## src/rtl/sub_sequencer_pkg.sv

```systemverilog
// Shared types and widths for the subtractor sequencer.
package sub_sequencer_pkg;
  localparam int DATA_W = 8;

  typedef enum logic [2:0] {
    IDLE   = 3'd0,
    NEG    = 3'd1,
    ADD_LO = 3'd2,
    ADD_HI = 3'd3,
    DONE   = 3'd4
  } state_t;
endpackage

```

## src/rtl/sub_sequencer_nibble_add_step.sv

```systemverilog
// Combinational 4-bit add with carry-in/carry-out; shared by both nibble cycles.
module sub_sequencer_nibble_add_step (
  input  logic [3:0] a_i,
  input  logic [3:0] b_i,
  input  logic       c_i,
  output logic [3:0] s_o,
  output logic       c_o
);
  assign {c_o, s_o} = {1'b0, a_i} + {1'b0, b_i} + {4'b0000, c_i};
endmodule

```

## src/rtl/sub_sequencer.sv

```systemverilog
// A - B control stage: requests -B from the negation stage, then adds A to it
// over two nibble cycles; level-sensitive en/ready toward its own requester.
module sub_sequencer
  import sub_sequencer_pkg::*;
#(
  parameter int NEG_TIMEOUT = 15
) (
  input  logic              clk,
  input  logic              rst_n,
  input  logic              en,
  input  logic [DATA_W-1:0] A,
  input  logic [DATA_W-1:0] B,
  output logic              neg_en,
  output logic [DATA_W-1:0] neg_operand,
  input  logic [DATA_W-1:0] neg_result,
  input  logic              neg_ready,
  output logic [DATA_W-1:0] Output,
  output logic              ready,
  output logic              borrow,
  output logic              zero,
  output logic              overflow,
  output logic              err
);
  localparam logic [7:0] TMO = 8'(NEG_TIMEOUT);

  state_t            state_q;
  logic [DATA_W-1:0] a_q, b_q, nb_q, out_q;
  logic [3:0]        rlo_q;
  logic              c4_q;
  logic [7:0]        cnt_q;
  logic              ready_q, err_q, neg_en_q, borrow_q, zero_q, ovf_q;

  logic [3:0]        add_a, add_b, add_s;
  logic              add_ci, add_co;
  logic [DATA_W-1:0] sum_full;

  // One adder serves both nibbles; ADD_HI switches to the upper halves and c4.
  always_comb begin
    add_a  = a_q[3:0];
    add_b  = nb_q[3:0];
    add_ci = 1'b0;
    if (state_q == ADD_HI) begin
      add_a  = a_q[7:4];
      add_b  = nb_q[7:4];
      add_ci = c4_q;
    end
  end

  sub_sequencer_nibble_add_step u_nibble_add_step (
    .a_i (add_a),
    .b_i (add_b),
    .c_i (add_ci),
    .s_o (add_s),
    .c_o (add_co)
  );

  assign sum_full = {add_s, rlo_q};

  always_ff @(posedge clk or negedge rst_n) begin
    if (!rst_n) begin
      state_q  <= IDLE;
      a_q      <= '0;
      b_q      <= '0;
      nb_q     <= '0;
      out_q    <= '0;
      rlo_q    <= '0;
      c4_q     <= 1'b0;
      cnt_q    <= '0;
      ready_q  <= 1'b0;
      err_q    <= 1'b0;
      neg_en_q <= 1'b0;
      borrow_q <= 1'b0;
      zero_q   <= 1'b0;
      ovf_q    <= 1'b0;
    end else begin
      case (state_q)
        IDLE: begin
          ready_q <= 1'b0;
          err_q   <= 1'b0;
          if (en) begin
            a_q      <= A;
            b_q      <= B;
            cnt_q    <= '0;
            neg_en_q <= 1'b1;
            state_q  <= NEG;
          end
        end
        NEG: begin
          if (!en) begin
            neg_en_q <= 1'b0;
            state_q  <= IDLE;
          end else if (neg_ready) begin
            nb_q     <= neg_result;
            neg_en_q <= 1'b0;
            state_q  <= ADD_LO;
          end else if (cnt_q == TMO) begin
            neg_en_q <= 1'b0;
            err_q    <= 1'b1;
            ready_q  <= 1'b0;
            state_q  <= DONE;
          end else begin
            cnt_q <= cnt_q + 8'd1;
          end
        end
        ADD_LO: begin
          if (!en) begin
            state_q <= IDLE;
          end else begin
            rlo_q   <= add_s;
            c4_q    <= add_co;
            state_q <= ADD_HI;
          end
        end
        ADD_HI: begin
          if (!en) begin
            state_q <= IDLE;
          end else begin
            out_q    <= sum_full;
            ready_q  <= 1'b1;
            // B=0 negates to 0 so c8 is 0, yet there is no borrow.
            borrow_q <= (b_q != '0) & ~add_co;
            zero_q   <= (sum_full == '0);
            ovf_q    <= (a_q[7] != b_q[7]) & (add_s[3] != a_q[7]);
            state_q  <= DONE;
          end
        end
        DONE: begin
          if (!en) begin
            ready_q <= 1'b0;
            err_q   <= 1'b0;
            state_q <= IDLE;
          end
        end
        default: state_q <= IDLE;
      endcase
    end
  end

  assign neg_en      = neg_en_q;
  assign neg_operand = b_q;
  assign Output      = out_q;
  assign ready       = ready_q;
  assign borrow      = borrow_q;
  assign zero        = zero_q;
  assign overflow    = ovf_q;
  assign err         = err_q;
endmodule

```

## config.mk

```make
export PLATFORM = ihp-sg13g2
export DESIGN_NAME = sub_sequencer
export DESIGN_NICKNAME = d
export VERILOG_FILES = /design/src/rtl/sub_sequencer_pkg.sv /design/src/rtl/sub_sequencer_nibble_add_step.sv /design/src/rtl/sub_sequencer.sv
export SDC_FILE = /design/constraint.sdc
export NUM_CORES = 1
export LEC_CHECK = 0
export BUFFER_PORTS_ARGS = -buffer_cell sg13g2_buf_2
export CAP_MARGIN = 20
export CELL_PAD_IN_SITES_DETAIL_PLACEMENT = 1
export CELL_PAD_IN_SITES_GLOBAL_PLACEMENT = 1
export CORE_ASPECT_RATIO = 1.1
export CORE_MARGIN = 24
export CORE_UTILIZATION = 45
export DETAILED_ROUTE_END_ITERATION = 16
export PLACE_DENSITY = 0.81
export SYNTH_ARGS = -nofsm -noshare
export SYNTH_HDL_FRONTEND = slang
export SYNTH_SLANG_ARGS = --single-unit
```

## constraint.sdc

```tcl
create_clock -name clk -period 1.5 [get_ports clk]
set_clock_uncertainty 0.05 [all_clocks]
set_input_delay 0.15 -clock clk [delete_from_list [all_inputs] [get_ports clk]]
set_output_delay 0.15 -clock clk [all_outputs]
set_load 0.01 [all_outputs]
```

# Word-level counts from Yosys, hierarchy flattened
# Cells that the tools add are included.
# word_totals
word_cells	79
regBits	54
inputBits	28
output_inout_bits	22
# classes
reduce_logical	15
bitwise_logic	3
add_sub_neg	3
n_mux	29
n_eq_ne	15
# op_table
operator	n
$mux 8	4
$mux 3	6
$pmux 8 s2	1
$pmux 3 s5	1
$ne 2x2->1 const B	7
$mux 1	11
$reduce_and 5->1	2
$reduce_and 3->1	3
$add 8x1->8 const B	1
$eq 8x4->1 const B	1
$logic_not 8->1	1
$mux 4	2
$reduce_bool 8->1	1
$eq 3x2->1 const B	2
$reduce_and 2->1	3
$reduce_and 6->1	1
$add 4x4->5	1
$add 5x1->5	1
$ne 4x4->1 const B	1
$pmux 1 s4	1
$reduce_bool 4->1	1
$eq 3x1->1 const B	1
$eq 3x3->1 const B	1
$logic_not 3->1	1
other kinds (8)	10

# Logic depth before layout (Yosys ltp)
# Gate-level depths: netlist of run 1.
# depth
word_depth	6
mapped_depth	7
mapped_depth_nobuf	6

# By module
# Synthesis of run 1 repeated with hierarchy kept, for this count alone.
# hier_totals
hier_cells	217
area_unflattened_um2	4719.1
# modules_own_cells
mod	instances	area_per_inst_um2	cells_per_inst
sub_sequencer	1	4479.7	196
sub_sequencer_nibble_add_step	1	239.5	21

# Worst setup path after synthesis of run 1
# Ideal clock, no wire load.
# synth_timing
path_kind	reg-to-reg
start	reg state_q[0]
end	reg cnt_q[4]
setup_time_ns	0.128
path_stages_with_launch	7
arrival_time_ns	1.079
synth_period_minus_slack_ns	1.257
n_path_buf	0
slack_ns	0.243
cell_sequence	dfrbpq_1 > nor2b_1 > and2_1 > a21o_1 > nand4_1 > or3_1 > a21oi_1
# synth_between
elab_chain_cells	3
word_cells_on_any_way	9
# synth_lines
item	line	text
start, declared	sub_sequencer.sv:26	state_t state_q;
start signal, assigned	sub_sequencer.sv:61	state_q <= IDLE;
start signal, assigned	sub_sequencer.sv:85	state_q <= NEG;
start signal, assigned	sub_sequencer.sv:91	state_q <= IDLE;
$eq 3x1->1 / $logic_not 3->1 (equally long branches)	sub_sequencer.sv:76	case (state_q)
$ne 2x2->1 (no line) / $reduce_bool 2->1 (equally long branches)	--	
$reduce_and 5->1 (no line)	--	
end signal, assigned	sub_sequencer.sv:102	cnt_q <= cnt_q + 8'd1;
end, declared	sub_sequencer.sv:30	logic [7:0] cnt_q;
# Several ways; a longest one is shown, not always the timed one.
# A chain may end at the register's enable or synchronous reset.

# Worst setup path in the final report of run 1
# Ends and elaborated chain as after synthesis.

==> results of run 1 <==
-- layer usage --
metal   vias to the layer above  global-route usage (%)
Metal3                       14                    8.98
Metal5                        -                       0
Metal4                        0                       0
Metal2                      886                    15.0
Metal1                     1034                       -
-- what timing repair did --
action                     CTS  global route
gates resized for setup      0             2
setup endpoints to repair    0             6
hold endpoints to repair     0             0
-- final cells by class --
class | count | area share [%]
timing repair buffer | 69 | 11.1
sequential | 54 | 48.9
inverter | 9 | 0.906
multi-input combinational | 172 | 36.5
clock inverter | 2 | 0.201
clock buffer | 9 | 2.42
-- worst reg2reg max path: cells and delay by family (launching register included) --
kind | cells | stage delay [ns]
compound gates | 2 | 0.23
flops | 1 | 0.27
simple gates | 4 | 0.74
-- logic make-up after synthesis --
kind of cell           Yosys count  share of synthesized area [%]
AO/OA/AOI/OAI                   38                           7.94
flip-flops                      54                           56.2
buffers and inverters           15                           2.01
multiplexers                    30                           11.6
XOR/XNOR                        19                           5.86
AND/OR/NAND/NOR                 85                           16.4
-- registers in the layout, indices dropped and copies added, names as in the netlist --
name and count:
Output 8, a_q 8, cnt_q 8, nb_q 8, neg_operand 8, rlo_q 4
state_q 3, borrow 1, c4_q 1, err 1, neg_en 1, overflow 1
ready 1, zero 1
-- per-stage QoR --
| stage | power, mW | hold WS, ns | std cells | area [sq um] | setup WS [ns] |
|---|---|---|---|---|---|
| after floorplan | 3.45 | 0.196 | 241 | 4700 | 0.243 |
| after global placement | 3.82 | 0.225 | 304 | 5260 | 0.158 |
| after detailed placement | 3.87 | 0.230 | 304 | 5260 | 0.0636 |
| after CTS | 4.40 | 0.0407 | 315 | 5400 | 0.0347 |
| after global routing | 4.62 | 0.0229 | 315 | 5410 | 0.0180 |
| final | 4.37 | 0.0504 | 315 | 5410 | 0.0973 |
-- cell usage after synthesis --
library cell,instances,area (sq um)
sg13g2_dfrbpq_1,54,2650
sg13g2_mux2_1,30,544
sg13g2_nand2_1,19,138
sg13g2_nor2_1,19,138
sg13g2_o21ai_1,19,172
sg13g2_and2_1,11,99.8
sg13g2_xnor2_1,10,145
sg13g2_inv_1,9,49.0
sg13g2_xor2_1,9,131
sg13g2_a21oi_1,8,72.6
sg13g2_a22oi_1,6,65.1
sg13g2_nand3_1,6,54.4
sg13g2_nor4_1,6,65.3
sg13g2_a21o_1,5,63.5
sg13g2_buf_1,5,36.3
sg13g2_nand4_1,5,54.4
sg13g2_nand2b_1,3,27.2
sg13g2_nor2b_1,3,27.2
sg13g2_nor3_1,3,27.2
sg13g2_and3_1,2,25.4
sg13g2_and4_1,2,29.0
sg13g2_or3_1,2,25.4
sg13g2_buf_2,1,9.07
sg13g2_nand3b_1,1,12.7
sg13g2_nor3_2,1,16.3
sg13g2_nor4_2,1,21.8
sg13g2_or2_1,1,9.07
-- how the worst min path moves through the flow --
stage                   start        endpoint  cells after the start
detailed placement  Output[7]       Output[7]                      2
finish                     en      state_q[2]                      2
global placement    Output[7]       Output[7]                      2
floorplan               rst_n       Output[0]                      0
CTS                      B[5]  neg_operand[5]                      2
global route             A[6]          a_q[6]                      2
-- power by group through the flow --
stage	registers, mW	clock network (mW)	logic, mW
after floorplan	2.78	0	0.667
after global placement	2.80	0	1.02
after detailed placement	2.82	0	1.05
after CTS	2.79	0.544	1.06
after global routing	2.84	0.597	1.18
final	2.79	0.526	1.05
==> impl_metrics.env, run 1 <==
export IMPL_status="finished clean"
export IMPL_cp_max_stage_cell="sg13g2_dfrbpq_1"
export IMPL_timing_critical_path_depth=6
export IMPL_initial_core_utilization_pct=47.3
export IMPL_path_cells="nor2b_2 > and2_1 > a21o_1 > nand4_1 > or3_1 > a21oi_1"
export IMPL_number_of_antenna_violations_at_the_first_check_in_global_routing=0
export IMPL_synth_lib_cells_used_distinct=27
export IMPL_most_common_layout_cells="sg13g2_dfrbpq_1, sg13g2_buf_2, sg13g2_mux2_1"
export IMPL_regArea_sq_mm=0.00265
export IMPL_final_hold_violation_count=0
export IMPL_fanout_violations=0
export IMPL_num_antenna_cells=0
export IMPL_rr_endpoint="cnt_q[4]"
export IMPL_cp_data_arrival_time_ns=1.46
export IMPL_setup_repair_after_global_routing_missed_its_margin="no"
export IMPL_avgRoutedWirePerCell_um=28.6
export IMPL_detailed_place_hpwl_um=7180
export IMPL_worst_ep_required_time_ns=1.56
export IMPL_report_final_slew_viol_count=0
export IMPL_chipWidth_um=145
export IMPL_core_rowCount=27
export IMPL_cts_setup_buffers=0
export IMPL_timing_final_crit_period_ns=1.40
export IMPL_cellInternalPower_mw=3.30
export IMPL_metal4_wirelength_um=135
export IMPL_num_tap_cells=0
export IMPL_tightestPinTransition_ns=0.226
export IMPL_slowest_delay_ns=0.27
export IMPL_finalSetupViolCount=0
export IMPL_cts_buffers=9
export IMPL_clock_root_buffer="sg13g2_buf_4"
export IMPL_synthesis_instances=241
export IMPL_vias=1934
export IMPL_cts_buffer_depth=2
export IMPL_syn2layout_area_growth_pct=15.0
export IMPL_syn_nets=269
export IMPL_grt_max_degree=9
export IMPL_yosys_warnings=1
export IMPL_worst_setup_hold_path_clk_slew_ns=0.05
export IMPL_die_y_um=155
export IMPL_grt_usage_pct=5.80
export IMPL_core_area_sq_mm=0.00994
export IMPL_critPathLaunch="state_q[0]"
export IMPL_power_leakage_nw=284
export IMPL_num_fill_cells=641
export IMPL_global_route_wire_length_before_repair_um=14700
export IMPL_critical_path_startpoint_type="flop"
export IMPL_worst_hold_class="in2reg"
export IMPL_worst_setup_path_end_kind="flop"
export IMPL_design_final_nets=343
export IMPL_critical_path_buf_inv_count=0
export IMPL_layout_drive_gt1_share_pct=20.3
export IMPL_combinationalPowerShare_pct=24.1
export IMPL_worst_r2r_setup_slack_ns=0.1
export IMPL_drt_initial_drc_count=111
export IMPL_final_core_util_pct=54.4
export IMPL_tritoncts_num_sinks=54
export IMPL_setup_total_negative_slack_ns=0
export IMPL_worstRegToRegCells=6
export IMPL_power_frac_seq_pct=63.9
export IMPL_worst_skew_pair_late_latency_ns=0.24
export IMPL_drt_metal2_wl_um=4790
export IMPL_clock_power_share_pct=12.0
export IMPL_multi_input_comb_area_sq_mm=0.00197
export IMPL_route_detailed_vias_per_inst=6.14
export IMPL_hold_buffers=0
export IMPL_routed_wl_metal3_um=4070
export IMPL_power_switching_mw=1.06
export IMPL_vias_in_the_first_global_route=2200
export IMPL_global_route_overflow_total=0
export IMPL_synth_area_sq_mm=0.00470
export IMPL_fmaxAchievable_mhz=713
export IMPL_mean_instance_size_in_the_synthesized_netlist_sq_um=19.5
export IMPL_critPathKind="reg2reg"
export IMPL_timing_final_crit_share_pct=93.5
export IMPL_ctsHtreeMaxLevel=3
export IMPL_postRouteAntennaNets=0
export IMPL_maxCapViolCount=0
export IMPL_finalWirelength_um=9000
export IMPL_number_of_input_and_output_port_buffers_inserted=49
export IMPL_synth_ff_latch_count=54
export IMPL_ioPinCount=50
export IMPL_family_of_cells_with_the_greatest_summed_delay_on_the_critical_path="simple AND/OR/NAND/NOR gates"
export IMPL_ys_seq_area_share_pct=56.2
export IMPL_cp_max_fo=7
export IMPL_gp_congestion=0.513
export IMPL_total_power_density_per_cell_area_mw_per_mm2=807
export IMPL_post_route_drc_violation_count=0
export IMPL_critical_path_reg2reg_startpoint="state_q[0]"
export IMPL_worst_ir_drop_vdd_mv=5.26
export IMPL_cp_endpoint="cnt_q[4]"
export IMPL_drt_pre_antenna_iters=4
export IMPL_cts_tree="built"
export IMPL_timing_max_slew_rel_slack_pct=91.0
export IMPL_top_layer_used="Metal4"
export IMPL_switching_power_as_a_share_of_total_power_pct=24.3
export IMPL_fp_dieArea_sq_mm=0.0226
export IMPL_mostFrequentLayoutCell="sg13g2_dfrbpq_1"
No activity file was read; power rests on OpenSTA's default activity.
==> run 2, diff against run 1 <==
--- a/config.mk
+++ b/config.mk
@@ -9,7 +9,7 @@
 export CAP_MARGIN = 20
 export CELL_PAD_IN_SITES_DETAIL_PLACEMENT = 1
 export CELL_PAD_IN_SITES_GLOBAL_PLACEMENT = 1
-export CORE_ASPECT_RATIO = 1.1
+export CORE_ASPECT_RATIO = 0.75
 export CORE_MARGIN = 24
 export CORE_UTILIZATION = 45
 export DETAILED_ROUTE_END_ITERATION = 16
==> run 2 against run 1 <==
Flip-flop and latch count unchanged. Setup slack better by 0.022 ns. Routed wire length up 1.4%. Sequential power about the same. Maximum frequency up 1.6%. Non-clock buffer count unchanged. Utilization up 0.99 points. First-iteration DRC count down 24%. Clock-buffer cell count unchanged. Cell count unchanged. Critical path type unchanged. Highest routed layer is now Metal5.
==> impl_metrics.env, run 2 (synthesis results as in run 1) <==
export IMPL_status="finished clean"
export IMPL_post_route_drc_violation_count=0
export IMPL_maxCapViolCount=0
export IMPL_fmaxAchievable_mhz=724
export IMPL_detailed_place_hpwl_um=7410
export IMPL_fin_cells=315
export IMPL_finalWirelength_um=9120
export IMPL_critical_path_startpoint_type="flop"
export IMPL_timing_final_crit_share_pct=92.1
export IMPL_critPathKind="reg2reg"
export IMPL_total_power_density_per_cell_area_mw_per_mm2=809
export IMPL_setup_total_negative_slack_ns=0
export IMPL_global_route_overflow_total=0
export IMPL_slowest_delay_ns=0.27
export IMPL_vias_in_the_first_global_route=2162
export IMPL_cts_tree="built"
export IMPL_mostFrequentLayoutCell="sg13g2_dfrbpq_1"
export IMPL_drt_initial_drc_count=84
export IMPL_grt_usage_pct=5.65
export IMPL_ctsHtreeMaxLevel=3
export IMPL_cts_buffer_depth=2
export IMPL_global_route_wire_length_before_repair_um=14200
export IMPL_drt_metal2_wl_um=4860
export IMPL_timing_final_crit_period_ns=1.38
export IMPL_final_hold_violation_count=0
export IMPL_cts_setup_buffers=0
export IMPL_worst_hold_class="in2reg"
export IMPL_fp_dieArea_sq_mm=0.0227
export IMPL_critical_path_buf_inv_count=0
export IMPL_tritoncts_num_sinks=54
export IMPL_syn2layout_area_growth_pct=15.1
export IMPL_design_final_nets=343
export IMPL_worst_setup_path_end_kind="flop"
export IMPL_top_layer_used="Metal5"
export IMPL_report_final_slew_viol_count=0
export IMPL_cp_max_stage_cell="sg13g2_dfrbpq_1"
export IMPL_core_rowCount=22
export IMPL_worst_ep_required_time_ns=1.57
export IMPL_fanout_violations=0
export IMPL_tightestPinTransition_ns=0.229
export IMPL_ioPinCount=50
export IMPL_worst_skew_pair_late_latency_ns=0.24
export IMPL_timing_max_slew_rel_slack_pct=90.9
export IMPL_clock_root_buffer="sg13g2_buf_4"
export IMPL_power_leakage_nw=272
export IMPL_postRouteAntennaNets=0
export IMPL_worst_ir_drop_vdd_mv=8.68
export IMPL_most_common_layout_cells="sg13g2_dfrbpq_1, sg13g2_buf_2, sg13g2_mux2_1"
export IMPL_final_core_util_pct=55.4
export IMPL_cp_max_fo=7
export IMPL_family_of_cells_with_the_greatest_summed_delay_on_the_critical_path="simple AND/OR/NAND/NOR gates"
export IMPL_layout_drive_gt1_share_pct=21.0
export IMPL_path_cells="nor2b_2 > and2_1 > a21o_1 > nand4_1 > or3_1 > a21oi_1"
export IMPL_place_detailed_instances=303
export IMPL_core_area_sq_mm=0.00978
export IMPL_drt_pre_antenna_iters=4
export IMPL_number_of_input_and_output_port_buffers_inserted=49
export IMPL_num_antenna_cells=0
export IMPL_standard_cell_area_after_detailed_placement_sq_mm=0.00525
export IMPL_finalSetupViolCount=0
export IMPL_num_fill_cells=635
export IMPL_gp_congestion=0.478
export IMPL_layout_cell_area_non_filler_sq_mm=0.00542
export IMPL_die_y_um=137
export IMPL_routed_wl_metal3_um=4160
export IMPL_metal4_wirelength_um=92
export IMPL_vias=1960
export IMPL_initial_core_utilization_pct=48.1
export IMPL_grt_max_degree=9
export IMPL_avgRoutedWirePerCell_um=28.9
export IMPL_setup_repair_after_global_routing_missed_its_margin="no"
export IMPL_chipWidth_um=166
export IMPL_cp_data_arrival_time_ns=1.45
export IMPL_worst_setup_hold_path_clk_slew_ns=0.05
export IMPL_route_detailed_vias_per_inst=6.22
export IMPL_cts_buffers=9
export IMPL_number_of_antenna_violations_at_the_first_check_in_global_routing=0
export IMPL_num_tap_cells=0
[run 2: changes by cell type in the layout (fill, tap and decap cells not counted), sizes merged]
cell         delta
buf             -1
dlygate4sd3     +1
[run 2: through the flow]
| step | hold WS (ns) | setup WS [ns] | power, mW |
|---|---|---|---|
| after CTS | 0.0124 | 0.0584 | 4.43 |
| after global routing | 0.00928 | 0.0303 | 4.64 |
| after global placement | 0.229 | 0.153 | 3.84 |
| after detailed placement | 0.233 | 0.0886 | 3.90 |
| after floorplan | 0.196 | 0.243 | 3.45 |
| final | 0.0491 | 0.119 | 4.38 |
[run 2: report_power, final]
group	internal, mW	switching, mW	total (mW)
Combinational	0.546	0.528	1.07
Sequential	2.53	0.254	2.78
Clock	0.225	0.302	0.528
Total	3.30	1.08	4.38
[run 2: cell type report]
| cell class | count | area, sq um | share of cell area, % |
|---|---|---|---|
| inverters | 9 | 49.0 | 0.905 |
| flip-flops and latches | 54 | 2650 | 48.8 |
| clock buffers | 9 | 131 | 2.41 |
| repair buffers | 69 | 606 | 11.2 |
| clock inverters | 2 | 10.9 | 0.201 |
| multi-input cells | 172 | 1970 | 36.4 |
[run 2: what timing repair did]
| item | in CTS | in global routing |
|---|---|---|
| setup endpoints to repair | 0 | 3 |
| hold buffers | 0 | 1 |
| gates resized for setup | 0 | 2 |
| hold endpoints to repair | 0 | 1 |
[run 2: metal layers]
metal   vias to the layer above  GRT usage [%]
Metal5                        -              0
Metal4                        2              0
Metal3                       20           9.50
Metal2                      901           13.7
Metal1                     1037              -
[run 2: worst paths after layout]
check	start	end	slack, ns	cells past startpoint
min in group asynchronous	rst_n	zero	0.09	1
worst min-delay path	en	state_q[2]	0.05	2
worst max register to register	state_q[0]	cnt_q[4]	0.12	6
worst min register to register	borrow	borrow	0.24	2
worst max-delay path	state_q[0]	cnt_q[4]	0.12	6
max in group asynchronous	rst_n	a_q[7]	0.83	3
